--- config.mk ---
export PLATFORM = asap7
export DESIGN_NAME = sender_wrapper
export DESIGN_NICKNAME = d
export VERILOG_FILES = /design/src/rtl/sender_wrapper.sv
export SDC_FILE = /design/constraint.sdc
export NUM_CORES = 1
export LEC_CHECK = 0
export ABC_AREA = 1
export BUFFER_PORTS_ARGS = -buffer_cell BUFx2_ASAP7_75t_R
export CAP_MARGIN = 20
export CORE_UTILIZATION = 36
export CORNER = BC
export DETAILED_ROUTE_END_ITERATION = 16
export HOLD_SLACK_MARGIN = 8.0
export PLACE_DENSITY = 0.66
export SLEW_MARGIN = 25
export SYNTH_ARGS = -nofsm -noshare
export SYNTH_HDL_FRONTEND = slang
export SYNTH_SLANG_ARGS = --single-unit
--- constraint.sdc ---
# times in ps, capacitances in fF
create_clock -name clock -period 320 [get_ports clock]
set_input_delay 64 -clock clock [delete_from_list [all_inputs] [get_ports clock]]
set_output_delay 64 -clock clock [all_outputs]
set_load 2 [all_outputs]
--- src/rtl/sender_wrapper.sv ---
`default_nettype none
// ============================================================================
// Module   : sender_wrapper
// Brief    : URLLC transmit path - samples ADC words, frames them and emits
//            an oversampled 2-level waveform on the DAC bus.
// Revision : 1.0 - initial release
// ============================================================================
module sender_wrapper #(
    parameter int         SAMPLE_PERIOD = 128,
    parameter int         SPB           = 8,
    parameter int         PAYLOAD_BYTES = 4,
    parameter logic [7:0] PREAMBLE      = 8'hAA,
    parameter logic [7:0] SYNC_WORD     = 8'h7E,
    parameter logic [7:0] LEVEL_HI      = 8'hFF,
    parameter logic [7:0] LEVEL_LO      = 8'h00,
    parameter logic [7:0] LEVEL_IDLE    = 8'h80
) (
    input  logic       clock,
    input  logic       reset,
    input  logic       sender_sync_in,
    output logic       sender_sync_out,
    input  logic [7:0] sender_ad,
    output logic [7:0] sender_da
);

    localparam int BUF_W       = 8 * PAYLOAD_BYTES;
    localparam int FRAME_BITS  = 8 * (PAYLOAD_BYTES + 4);
    localparam int SCNT_W      = (SAMPLE_PERIOD > 1) ? $clog2(SAMPLE_PERIOD) : 1;
    localparam int CYC_W       = (SPB > 1) ? $clog2(SPB) : 1;
    localparam int BIT_W       = $clog2(FRAME_BITS);

    typedef enum logic [0:0] {
        ST_IDLE = 1'b0,
        ST_SEND = 1'b1
    } state_t;

    state_t                  state_q, state_d;
    logic [7:0]              ad_q, ad_d;
    logic [SCNT_W-1:0]       scnt_q, scnt_d;
    logic [BUF_W-1:0]        buf_q, buf_d;
    logic [FRAME_BITS-1:0]   frame_q, frame_d;
    logic [CYC_W-1:0]        cyc_q, cyc_d;
    logic [BIT_W-1:0]        bit_q, bit_d;
    logic [7:0]              da_q, da_d;
    logic                    sync_q, sync_d;

    logic [7:0]              chk;
    logic [FRAME_BITS-1:0]   snapshot;
    logic                    frame_end;
    logic                    start_frame;

    // Sampler: free-running, independent of the transmit state
    always_comb begin
        ad_d   = sender_ad;
        scnt_d = scnt_q + 1'b1;
        buf_d  = buf_q;
        if (scnt_q == SCNT_W'(SAMPLE_PERIOD - 1)) begin
            scnt_d = '0;
            buf_d  = {buf_q[BUF_W-9:0], ad_q};
        end
    end

    always_comb begin
        chk = 8'h00;
        for (int i = 0; i < PAYLOAD_BYTES; i++) begin
            chk = chk + buf_q[i*8 +: 8];
        end
        snapshot = {PREAMBLE, PREAMBLE, SYNC_WORD, buf_q, chk};
    end

    assign frame_end   = (bit_q == BIT_W'(FRAME_BITS - 1)) && (cyc_q == CYC_W'(SPB - 1));
    assign start_frame = sender_sync_in && ((state_q == ST_IDLE) || frame_end);

    // Transmit FSM; the frame MSB always drives the DAC level while sending
    always_comb begin
        state_d = state_q;
        frame_d = frame_q;
        cyc_d   = cyc_q;
        bit_d   = bit_q;
        sync_d  = 1'b0;
        da_d    = LEVEL_IDLE;
        if (start_frame) begin
            state_d = ST_SEND;
            frame_d = snapshot;
            cyc_d   = '0;
            bit_d   = '0;
            sync_d  = 1'b1;
        end else if (state_q == ST_SEND) begin
            if (frame_end) begin
                state_d = ST_IDLE;
                cyc_d   = '0;
                bit_d   = '0;
            end else if (cyc_q == CYC_W'(SPB - 1)) begin
                cyc_d   = '0;
                bit_d   = bit_q + 1'b1;
                frame_d = {frame_q[FRAME_BITS-2:0], 1'b0};
            end else begin
                cyc_d   = cyc_q + 1'b1;
            end
        end
        if (state_d == ST_SEND) begin
            da_d = frame_d[FRAME_BITS-1] ? LEVEL_HI : LEVEL_LO;
        end
    end

    always_ff @(posedge clock) begin
        if (reset) begin
            state_q <= ST_IDLE;
            ad_q    <= '0;
            scnt_q  <= '0;
            buf_q   <= '0;
            frame_q <= '0;
            cyc_q   <= '0;
            bit_q   <= '0;
            da_q    <= LEVEL_IDLE;
            sync_q  <= 1'b0;
        end else begin
            state_q <= state_d;
            ad_q    <= ad_d;
            scnt_q  <= scnt_d;
            buf_q   <= buf_d;
            frame_q <= frame_d;
            cyc_q   <= cyc_d;
            bit_q   <= bit_d;
            da_q    <= da_d;
            sync_q  <= sync_d;
        end
    end

    assign sender_da       = da_q;
    assign sender_sync_out = sync_q;

endmodule
`default_nettype wire

* Word level (Yosys, flattened, before mapping)
Index checks and enable logic that the tools add are counted. W data, S select, Z words.
Storage, ports and cells: memories 0, latch bits 0, bits of input ports 11, bits in writable memories 0, output and inout port bits 9, memory bits (read-only) 0, flip-flop bits (word level) 130
Cells by class: reductions and logical operators 12, muxes and demuxes 13, eq/ne operators 4, shifts and indexed selects 0, add/subtract/negate cells 6, magnitude comparators 0, bitwise gates (word level) 3, divide/modulo/power cells 0, multipliers 0
Operators by type and width (count):
- $mux W64 | 4
- $add A8 B8 Y8 | 3
- $mux W6 | 2
- $mux W8 | 1
- $add A7 B1 Y7 const B | 1
- $eq A7 B7 Y1 const B | 1
- $add A6 B1 Y6 const B | 1
- $eq A6 B6 Y1 const B | 1
- $mux W3 | 2
- $reduce_and A3 Y1 | 2
- $reduce_bool A2 Y1 | 3
- $reduce_or A2 Y1 | 3
- $mux W1 | 4
- $add A3 B1 Y3 const B | 1
- $eq A3 B3 Y1 const B | 1
- $not A1 Y1 | 3
- $logic_and A1 B1 Y1 | 2
- $ne A2 B1 Y1 const B | 1
- $reduce_and A2 Y1 | 1
- $logic_or A1 B1 Y1 | 1

* Logic depth before layout (Yosys ltp)
Gate-level depths: netlist of run 1.
depth after elaboration 7, mapped depth 13

* Worst setup path before layout of run 1
No wires, ideal clock.
path type reg2reg, start register buf_q[10], end register frame_q[5], period minus slack after synthesis 308.8 ps, buffers on the path 0, path slack 11.2 ps, setup time 13.9 ps, data arrival time 294.9 ps, cell stages (with the launch flop) 11, cell sequence DFFHQNx1 > INVx1 > FAx1 > INVx1 > FAx1 > FAx1 > NAND3x1 > NAND2x1 > XOR2x2 > AOI21x1 > AOI21x1
Between the ends: word-level cells in the longest chain between the ends 4
RTL lines:
- from (decl) | RTL line 40 | logic [BUF_W-1:0] buf_q, buf_d;
- from (signal assigned) | RTL line 121 | buf_q <= buf_d;
- $add A8 B8 Y8 (3 in a row) | RTL line 66 | chk = chk + buf_q[i*8 +: 8];
- $mux W64 | RTL line 82 | if (start_frame) begin
- to (signal assigned) | RTL line 122 | frame_q <= frame_d;
- to (decl) | RTL line 41 | logic [FRAME_BITS-1:0] frame_q, frame_d;
No other way between the ends. A chain may end at the register's enable or synchronous reset.

* Final worst setup path of run 1
start register buf_q[1], end register frame_q[5]
The elaborated chain is that of the path after synthesis.

==> results of run 1 <==
[synth_stat cells, drive strengths merged]
master	n	area, sq um
OAI21	25	2.92
NAND2	99	8.84
NOR3	2	0.452
BUF	43	4.20
AO21	25	2.19
OR3	1	0.0875
AOI211	12	2.10
DFFHQN	124	36.2
AOI21	85	9.91
OA21	48	4.90
NOR2	47	4.23
XNOR2	5	0.802
XOR2	16	2.57
FA	14	2.86
AND3	26	2.42
INV	118	5.23
NAND3	4	0.773
OR4	1	0.102
AND2	19	2.07
[cells in the final DEF (no fill, tap or decap), types with 2 or more instances in the layout]
master    netlist  final
BUFx2          29     19
BUFx12          0      3
INVx1         115    115
FAx1           14     14
XOR2x2         16     16
BUFx6f          5      5
AO21x1         25     25
AOI21x1        85     85
NAND2x2         3      4
AND2x2         12     12
AND2x4          7      7
AOI211x1       12     12
DFFHQNx1      124    124
AND3x2          2      2
NOR2x1         45     45
AND3x1         23     23
INVx5           0      3
NOR2x2          2      2
BUFx3           4      9
NAND3x1         3      3
XNOR2x2         5      5
INVx6           0      4
BUFx24          0      2
OAI21x1        25     25
OA21x2         48     48
BUFx10          0     16
INVx2           2      2
NAND2x1        96     95
[critical path: stages (launching register included)]
cell and delay [ps]:
DFFHQNx1 42, INVx1 20, FAx1 47, FAx1 51
NAND2x1 26, FAx1 24, NAND3x1 25, NAND2x1 10
XOR2x2 25, AOI21x1 7, AOI21x1 10
[cell families after synthesis]
group           after synthesis  share of synthesized area, %
simple gates                199                          20.4
compound gates              195                          23.7
buf+inv                     161                          10.2
flops                       124                          39.0
xor+xnor                     21                          3.63
fa+ha+maj                    14                          3.08
[routing by layer]
metal  global-route usage, %  vias to the layer above  part of all wire [%]
M1                         -                     2222                     -
M2                      12.2                     2818                    45
M3                      10.2                      106                    48
M4                      1.77                       17                   4.7
M5                      1.43                        0                   1.7
M6                         0                        0                     0
M7                         0                        -                     0
[through the flow]
step	std cells	cell area, sq um	util [%]	setup slack [ps]
6_report	854	102	39.9	15.8
5_1_grt	854	102	39.9	-1.12
4_1_cts	849	101	39.7	6.31
3_5_place_dp	817	94.6	37.1	12.4
3_3_place_gp	817	94.6	37.1	15.1
2_1_floorplan	714	92.8	-	11.2
[report_power, final]
part	switching [W]	internal, W	leakage (nW)
Clock	0.000284	0.000473	5.74
Combinational	0.0000442	0.0000231	38.7
Sequential	0.00000706	0.000596	20.3
Total	0.000335	0.00109	64.7
[flip-flops by register name, summed over array words and instances (netlist names)]
signal and cells:
sender_sync_out 1, sender_da 2, scnt_q 7, state_q 1, cyc_q 3, ad_q 8
buf_q 32, bit_q 6, frame_q 64
[cell type report]
type,instances,area (sq um)
clock buffers,23,5.06
clock inverters,9,1.44
fillers,1176,153
inverters,118,5.23
multi-input cells,429,47.3
flip-flops and latches,124,36.2
well taps,118,3.44
repair buffers,33,2.90
[path summary, 6_finish.rpt]
kind	from	to	slack, ps	depth (start not counted)
worst max register to register	buf_q[1]	frame_q[5]	16	10
worst max-delay path	buf_q[1]	frame_q[5]	16	10
worst min register to register	buf_q[16]	buf_q[16]	38	1
worst min-delay path	sender_ad[1]	ad_q[1]	12	2
[repair_timing]
| item | in CTS | in global routing |
|---|---|---|
| setup buffers | 0 | 5 |
| hold buffers | 0 | 0 |
| endpoints found under the setup margin | 0 | 4 |
==> impl_metrics.yaml, run 1 <==
run_status:
  outcome: "complete, no violations"
place:
  place_hpwl_um: 870
  io_buffers: 19
  gp_congestion: 0.517
routing:
  dr.pass1.iters: 3
  wl_per_cell_um: 1.51
  drt_wl_total_mm: 1.29
  num_vias: 5163
  ant_nets: 0
  dr_wl_m4_um: 61
  drt-vias-per-instance: 6.05
  wl_m2_um: 582
  drtIter0Drc: 144
  route.m3.wl_um: 622
  drc: 0
sta:
  finalSetupTns_ps: 0
  worst_slew_pin_slew_ps: 155
  fin_crit_ps: 304
  hold_slack_ps: 12.3
  fin_crit_sh_pct: 95.0
  fmaxAchievable_mhz: 3290
  setup_violations: 0
  fin_skew_ps: 4.54
  final-max-slew-violation-count: 0
  finalHoldViolations: 0
  rsz0062_at_grt: "true"
  relSlewSlack_pct: 51.7
clock_tree:
  cts_buffer_depth: 2
  cts_buffers: 17
  cts_tree: "built"
  htreeDepth: 4
  cts_root_buffer: "BUFx4"
  clk_pin_slew_worst_paths_ps: 13
  cts_resized: 0
  clkLatencyLatePin_ps: 62
  clkSinkCount: 124
setup_path:
  path_class: "flip-flop to flip-flop"
  cp_data_required_time_ps: 367
  start_kind: "flip-flop"
  end_kind: "flip-flop"
  cp.arrival_ps: 351
  path_max_fanout: 3
yosys:
  syn_avg_cell_area_sq_um: 0.130
  netlist_instances: 714
  syn_nets: 739
  yosys_warnings: 1
  syn_area_sq_um: 92.8
  ys_seq_area_share_pct: 39.0
  yosysUniqueCellTypes: 33
  synth_seq_cells: 124
finish:
  nNetsFinal: 748
  syn_to_final_growth_pct: 9.38
  drive_above_1_share_pct: 22.7
  antennaDiodeCount: 0
floorplanning:
  start_util_pct: 36.4
  die-height_um: 18.1
  dieWidth_um: 18.1
  die-area_sq_um: 326
  io_pins: 20
  fp-row-count: 59
  coreArea_sq_um: 255
global_route:
  grt_pass1_wl_mm: 2.23
  grt_overflow_total: 0
  track_usage_pct: 5.23
  first_global_vias: 4990
  grt_start_max_net_pins: 71
power:
  p_leak_nw: 64.7
  totalPowerFinal_w: 0.00143
  powerDensity_nw_per_um2: 14100
  peakVddDrop_v: 0.00593
run:
  max-cap-violations: 0
min_path:
  hp-class: "input pin to flip-flop"
(Power assumes the default switching activity.)
==> run 2: changes to the inputs <==
--- a/config.mk
+++ b/config.mk
@@ -13,6 +13,7 @@
 export DETAILED_ROUTE_END_ITERATION = 16
 export HOLD_SLACK_MARGIN = 8.0
 export PLACE_DENSITY = 0.66
+export REMOVE_ABC_BUFFERS = 1
 export SLEW_MARGIN = 25
 export SYNTH_ARGS = -nofsm -noshare
 export SYNTH_HDL_FRONTEND = slang
==> run 2 against run 1 <==
Compared with the run above:
- clock skew is 3.6 ps higher
- register-to-register slack barely moved
- utilization rose by 0.063 points
- via count is 0.64% higher
- die area stayed put
- hold slack better by 0.42 ps
- first-iteration DRC count fell by 9.0%
- wire length grew 2.8%
- global-route usage grew 0.10 points
==> impl_metrics.yaml, run 2 (same netlist as run 1, synthesis figures left out) <==
run_status:
  outcome: "complete, no violations"
finish:
  antennaDiodeCount: 0
  largest_reg_flops: 64
  largest_register: "frame_q"
  utilization_pct: 39.9
  reg_top3: "frame_q: 64 flops, buf_q: 32 flops, ad_q: 8 flops"
  layout_common_cells: "DFFHQNx1, INVx1, NAND2x1, AOI21x1, OA21x2"
  syn_to_final_growth_pct: 9.55
  drive_above_1_share_pct: 22.8
  layout.cells.non_filler: 855
  final_common_cell: "DFFHQNx1"
  nNetsFinal: 749
  fillerInstances: 1148
clock_tree:
  clk_pin_slew_worst_paths_ps: 12
  cts_root_buffer: "BUFx4"
  cts_resized: 0
  cts_tree: "built"
  clkLatencyLatePin_ps: 65
  cts_buffer_depth: 2
  cts_buffers: 17
  htreeDepth: 4
  clkSinkCount: 124
global_route:
  grt_pass1_wl_mm: 2.26
  track_usage_pct: 5.33
  grt_start_max_net_pins: 71
  first_global_vias: 4890
  grt_overflow_total: 0
sta:
  fin_crit_sh_pct: 95.1
  finalHoldViolations: 0
  setup_violations: 0
  fin_skew_ps: 8.13
  rsz0062_at_grt: "false"
  finalSetupTns_ps: 0
  relSlewSlack_pct: 40.5
  fmaxAchievable_mhz: 3280
  worst_slew_pin_slew_ps: 190
  final-max-slew-violation-count: 0
  fin_crit_ps: 304
routing:
  drtIter0Drc: 131
  drc: 0
  wl_per_cell_um: 1.55
  route.m3.wl_um: 626
  num_vias: 5196
  dr_wl_m4_um: 71
  drt-vias-per-instance: 6.08
  dr.pass1.iters: 4
  drt_wl_total_mm: 1.33
  wl_m2_um: 609
  ant_nets: 0
setup_path:
  path_class: "flip-flop to flip-flop"
  crit_slowest_cell: "FAx1"
  start_kind: "flip-flop"
  cp.arrival_ps: 353
  crit_path_start: "buf_q[9]"
  reg2reg_depth: 10
  timing.rr.start: "buf_q[9]"
  crit_chain: "INVx1, FAx1, FAx1, NAND2x1, FAx1, NAND3x1, NAND2x1, XOR2x2, AOI21x1, AOI21x1"
  cp_data_required_time_ps: 368
  r2r-end: "frame_q[5]"
  end_kind: "flip-flop"
  cp_common_cell: "FAx1"
  r2r_slack_ps: 16
  path_max_fanout: 3
  max_stage_delay_ps: 51
place:
  placed_cells: 820
  gp_congestion: 0.519
  io_buffers: 19
  place_hpwl_um: 877
floorplanning:
  die-area_sq_um: 326
  coreArea_sq_um: 255
  io_pins: 20
  dieWidth_um: 18.1
  die-height_um: 18.1
  start_util_pct: 36.4
  fp-row-count: 59
power:
  p_leak_nw: 65.3
  peakVddDrop_v: 0.00761
  powerDensity_nw_per_um2: 14700
  totalPowerFinal_w: 0.00150
min_path:
  hp-class: "input pin to flip-flop"
  min_from: "sender_ad[0]"
  hold_path_end: "ad_q[0]"
  holdPathStages: 2
run:
  max-cap-violations: 0
==> run 2: changes by cell type in the layout (fill, tap and decap cells not counted), moves of 2 or more <==
cell / delta
BUFx12: +3
BUFx3: +2
INVx3: +2
INVx5: -2
INVx6: -4
==> run 2: critical path, delay by kind of cell, from the launching register on <==
kind / cells / cell delay, ps
buffers and inverters: 1 / 20
AO/OA/AOI/OAI: 2 / 18
flip-flops: 1 / 44
adder cells (fa/ha/maj): 3 / 122
XOR/XNOR: 1 / 26
AND/OR/NAND/NOR: 3 / 60
==> run 2: worst max-delay path by stage <==
stage               cells past startpoint         end
detailed placement                     10  frame_q[5]
global route                           10  frame_q[5]
finish                                 10  frame_q[5]
floorplan                               7  frame_q[6]
global placement                        9  frame_q[3]
CTS                                    10  frame_q[5]
==> run 2: layout make-up <==
type | instances | area, sq um | area share, %
multi-input combinational | 429 | 47.3 | 46.5
clock inverter | 3 | 0.248 | 0.244
clock buffer | 29 | 6.39 | 6.28
inverter | 118 | 5.23 | 5.15
timing repair buffer | 34 | 2.93 | 2.88
sequential | 124 | 36.2 | 35.6
tap | 118 | 3.44 | 3.38
==> run 2: repair_timing <==
action	in CTS	in global routing
endpoints found under the setup margin	1	1
setup buffers	1	2
hold buffers	0	0
pin swaps	1	2
cloned	0	0
==> run 2: metal layers <==
layer | GRT usage, % | up-vias | share of wire [%]
M1 | - | 2224 | -
M2 | 12.7 | 2833 | 46
M3 | 10.2 | 123 | 47
M4 | 1.96 | 16 | 5.4
M5 | 1.31 | 0 | 1.3
M6 | 0 | 0 | 0
M7 | 0 | - | 0
==> run 2: through the flow <==
stage	setup WS, ps	area (sq um)	hold slack [ps]
floorplan	-136	88.6	37.2
global placement	9.17	94.8	38.1
detailed placement	6.49	94.8	38.3
CTS	8.22	101	11.3
global route	0.724	102	10.2
finish	15.5	102	12.8
==> run 2: power breakdown <==
part           leakage (nW)  switching, W  internal [W]
registers              20.3    0.00000699      0.000597
clock network          6.34      0.000256      0.000570
logic                  38.7     0.0000445     0.0000235
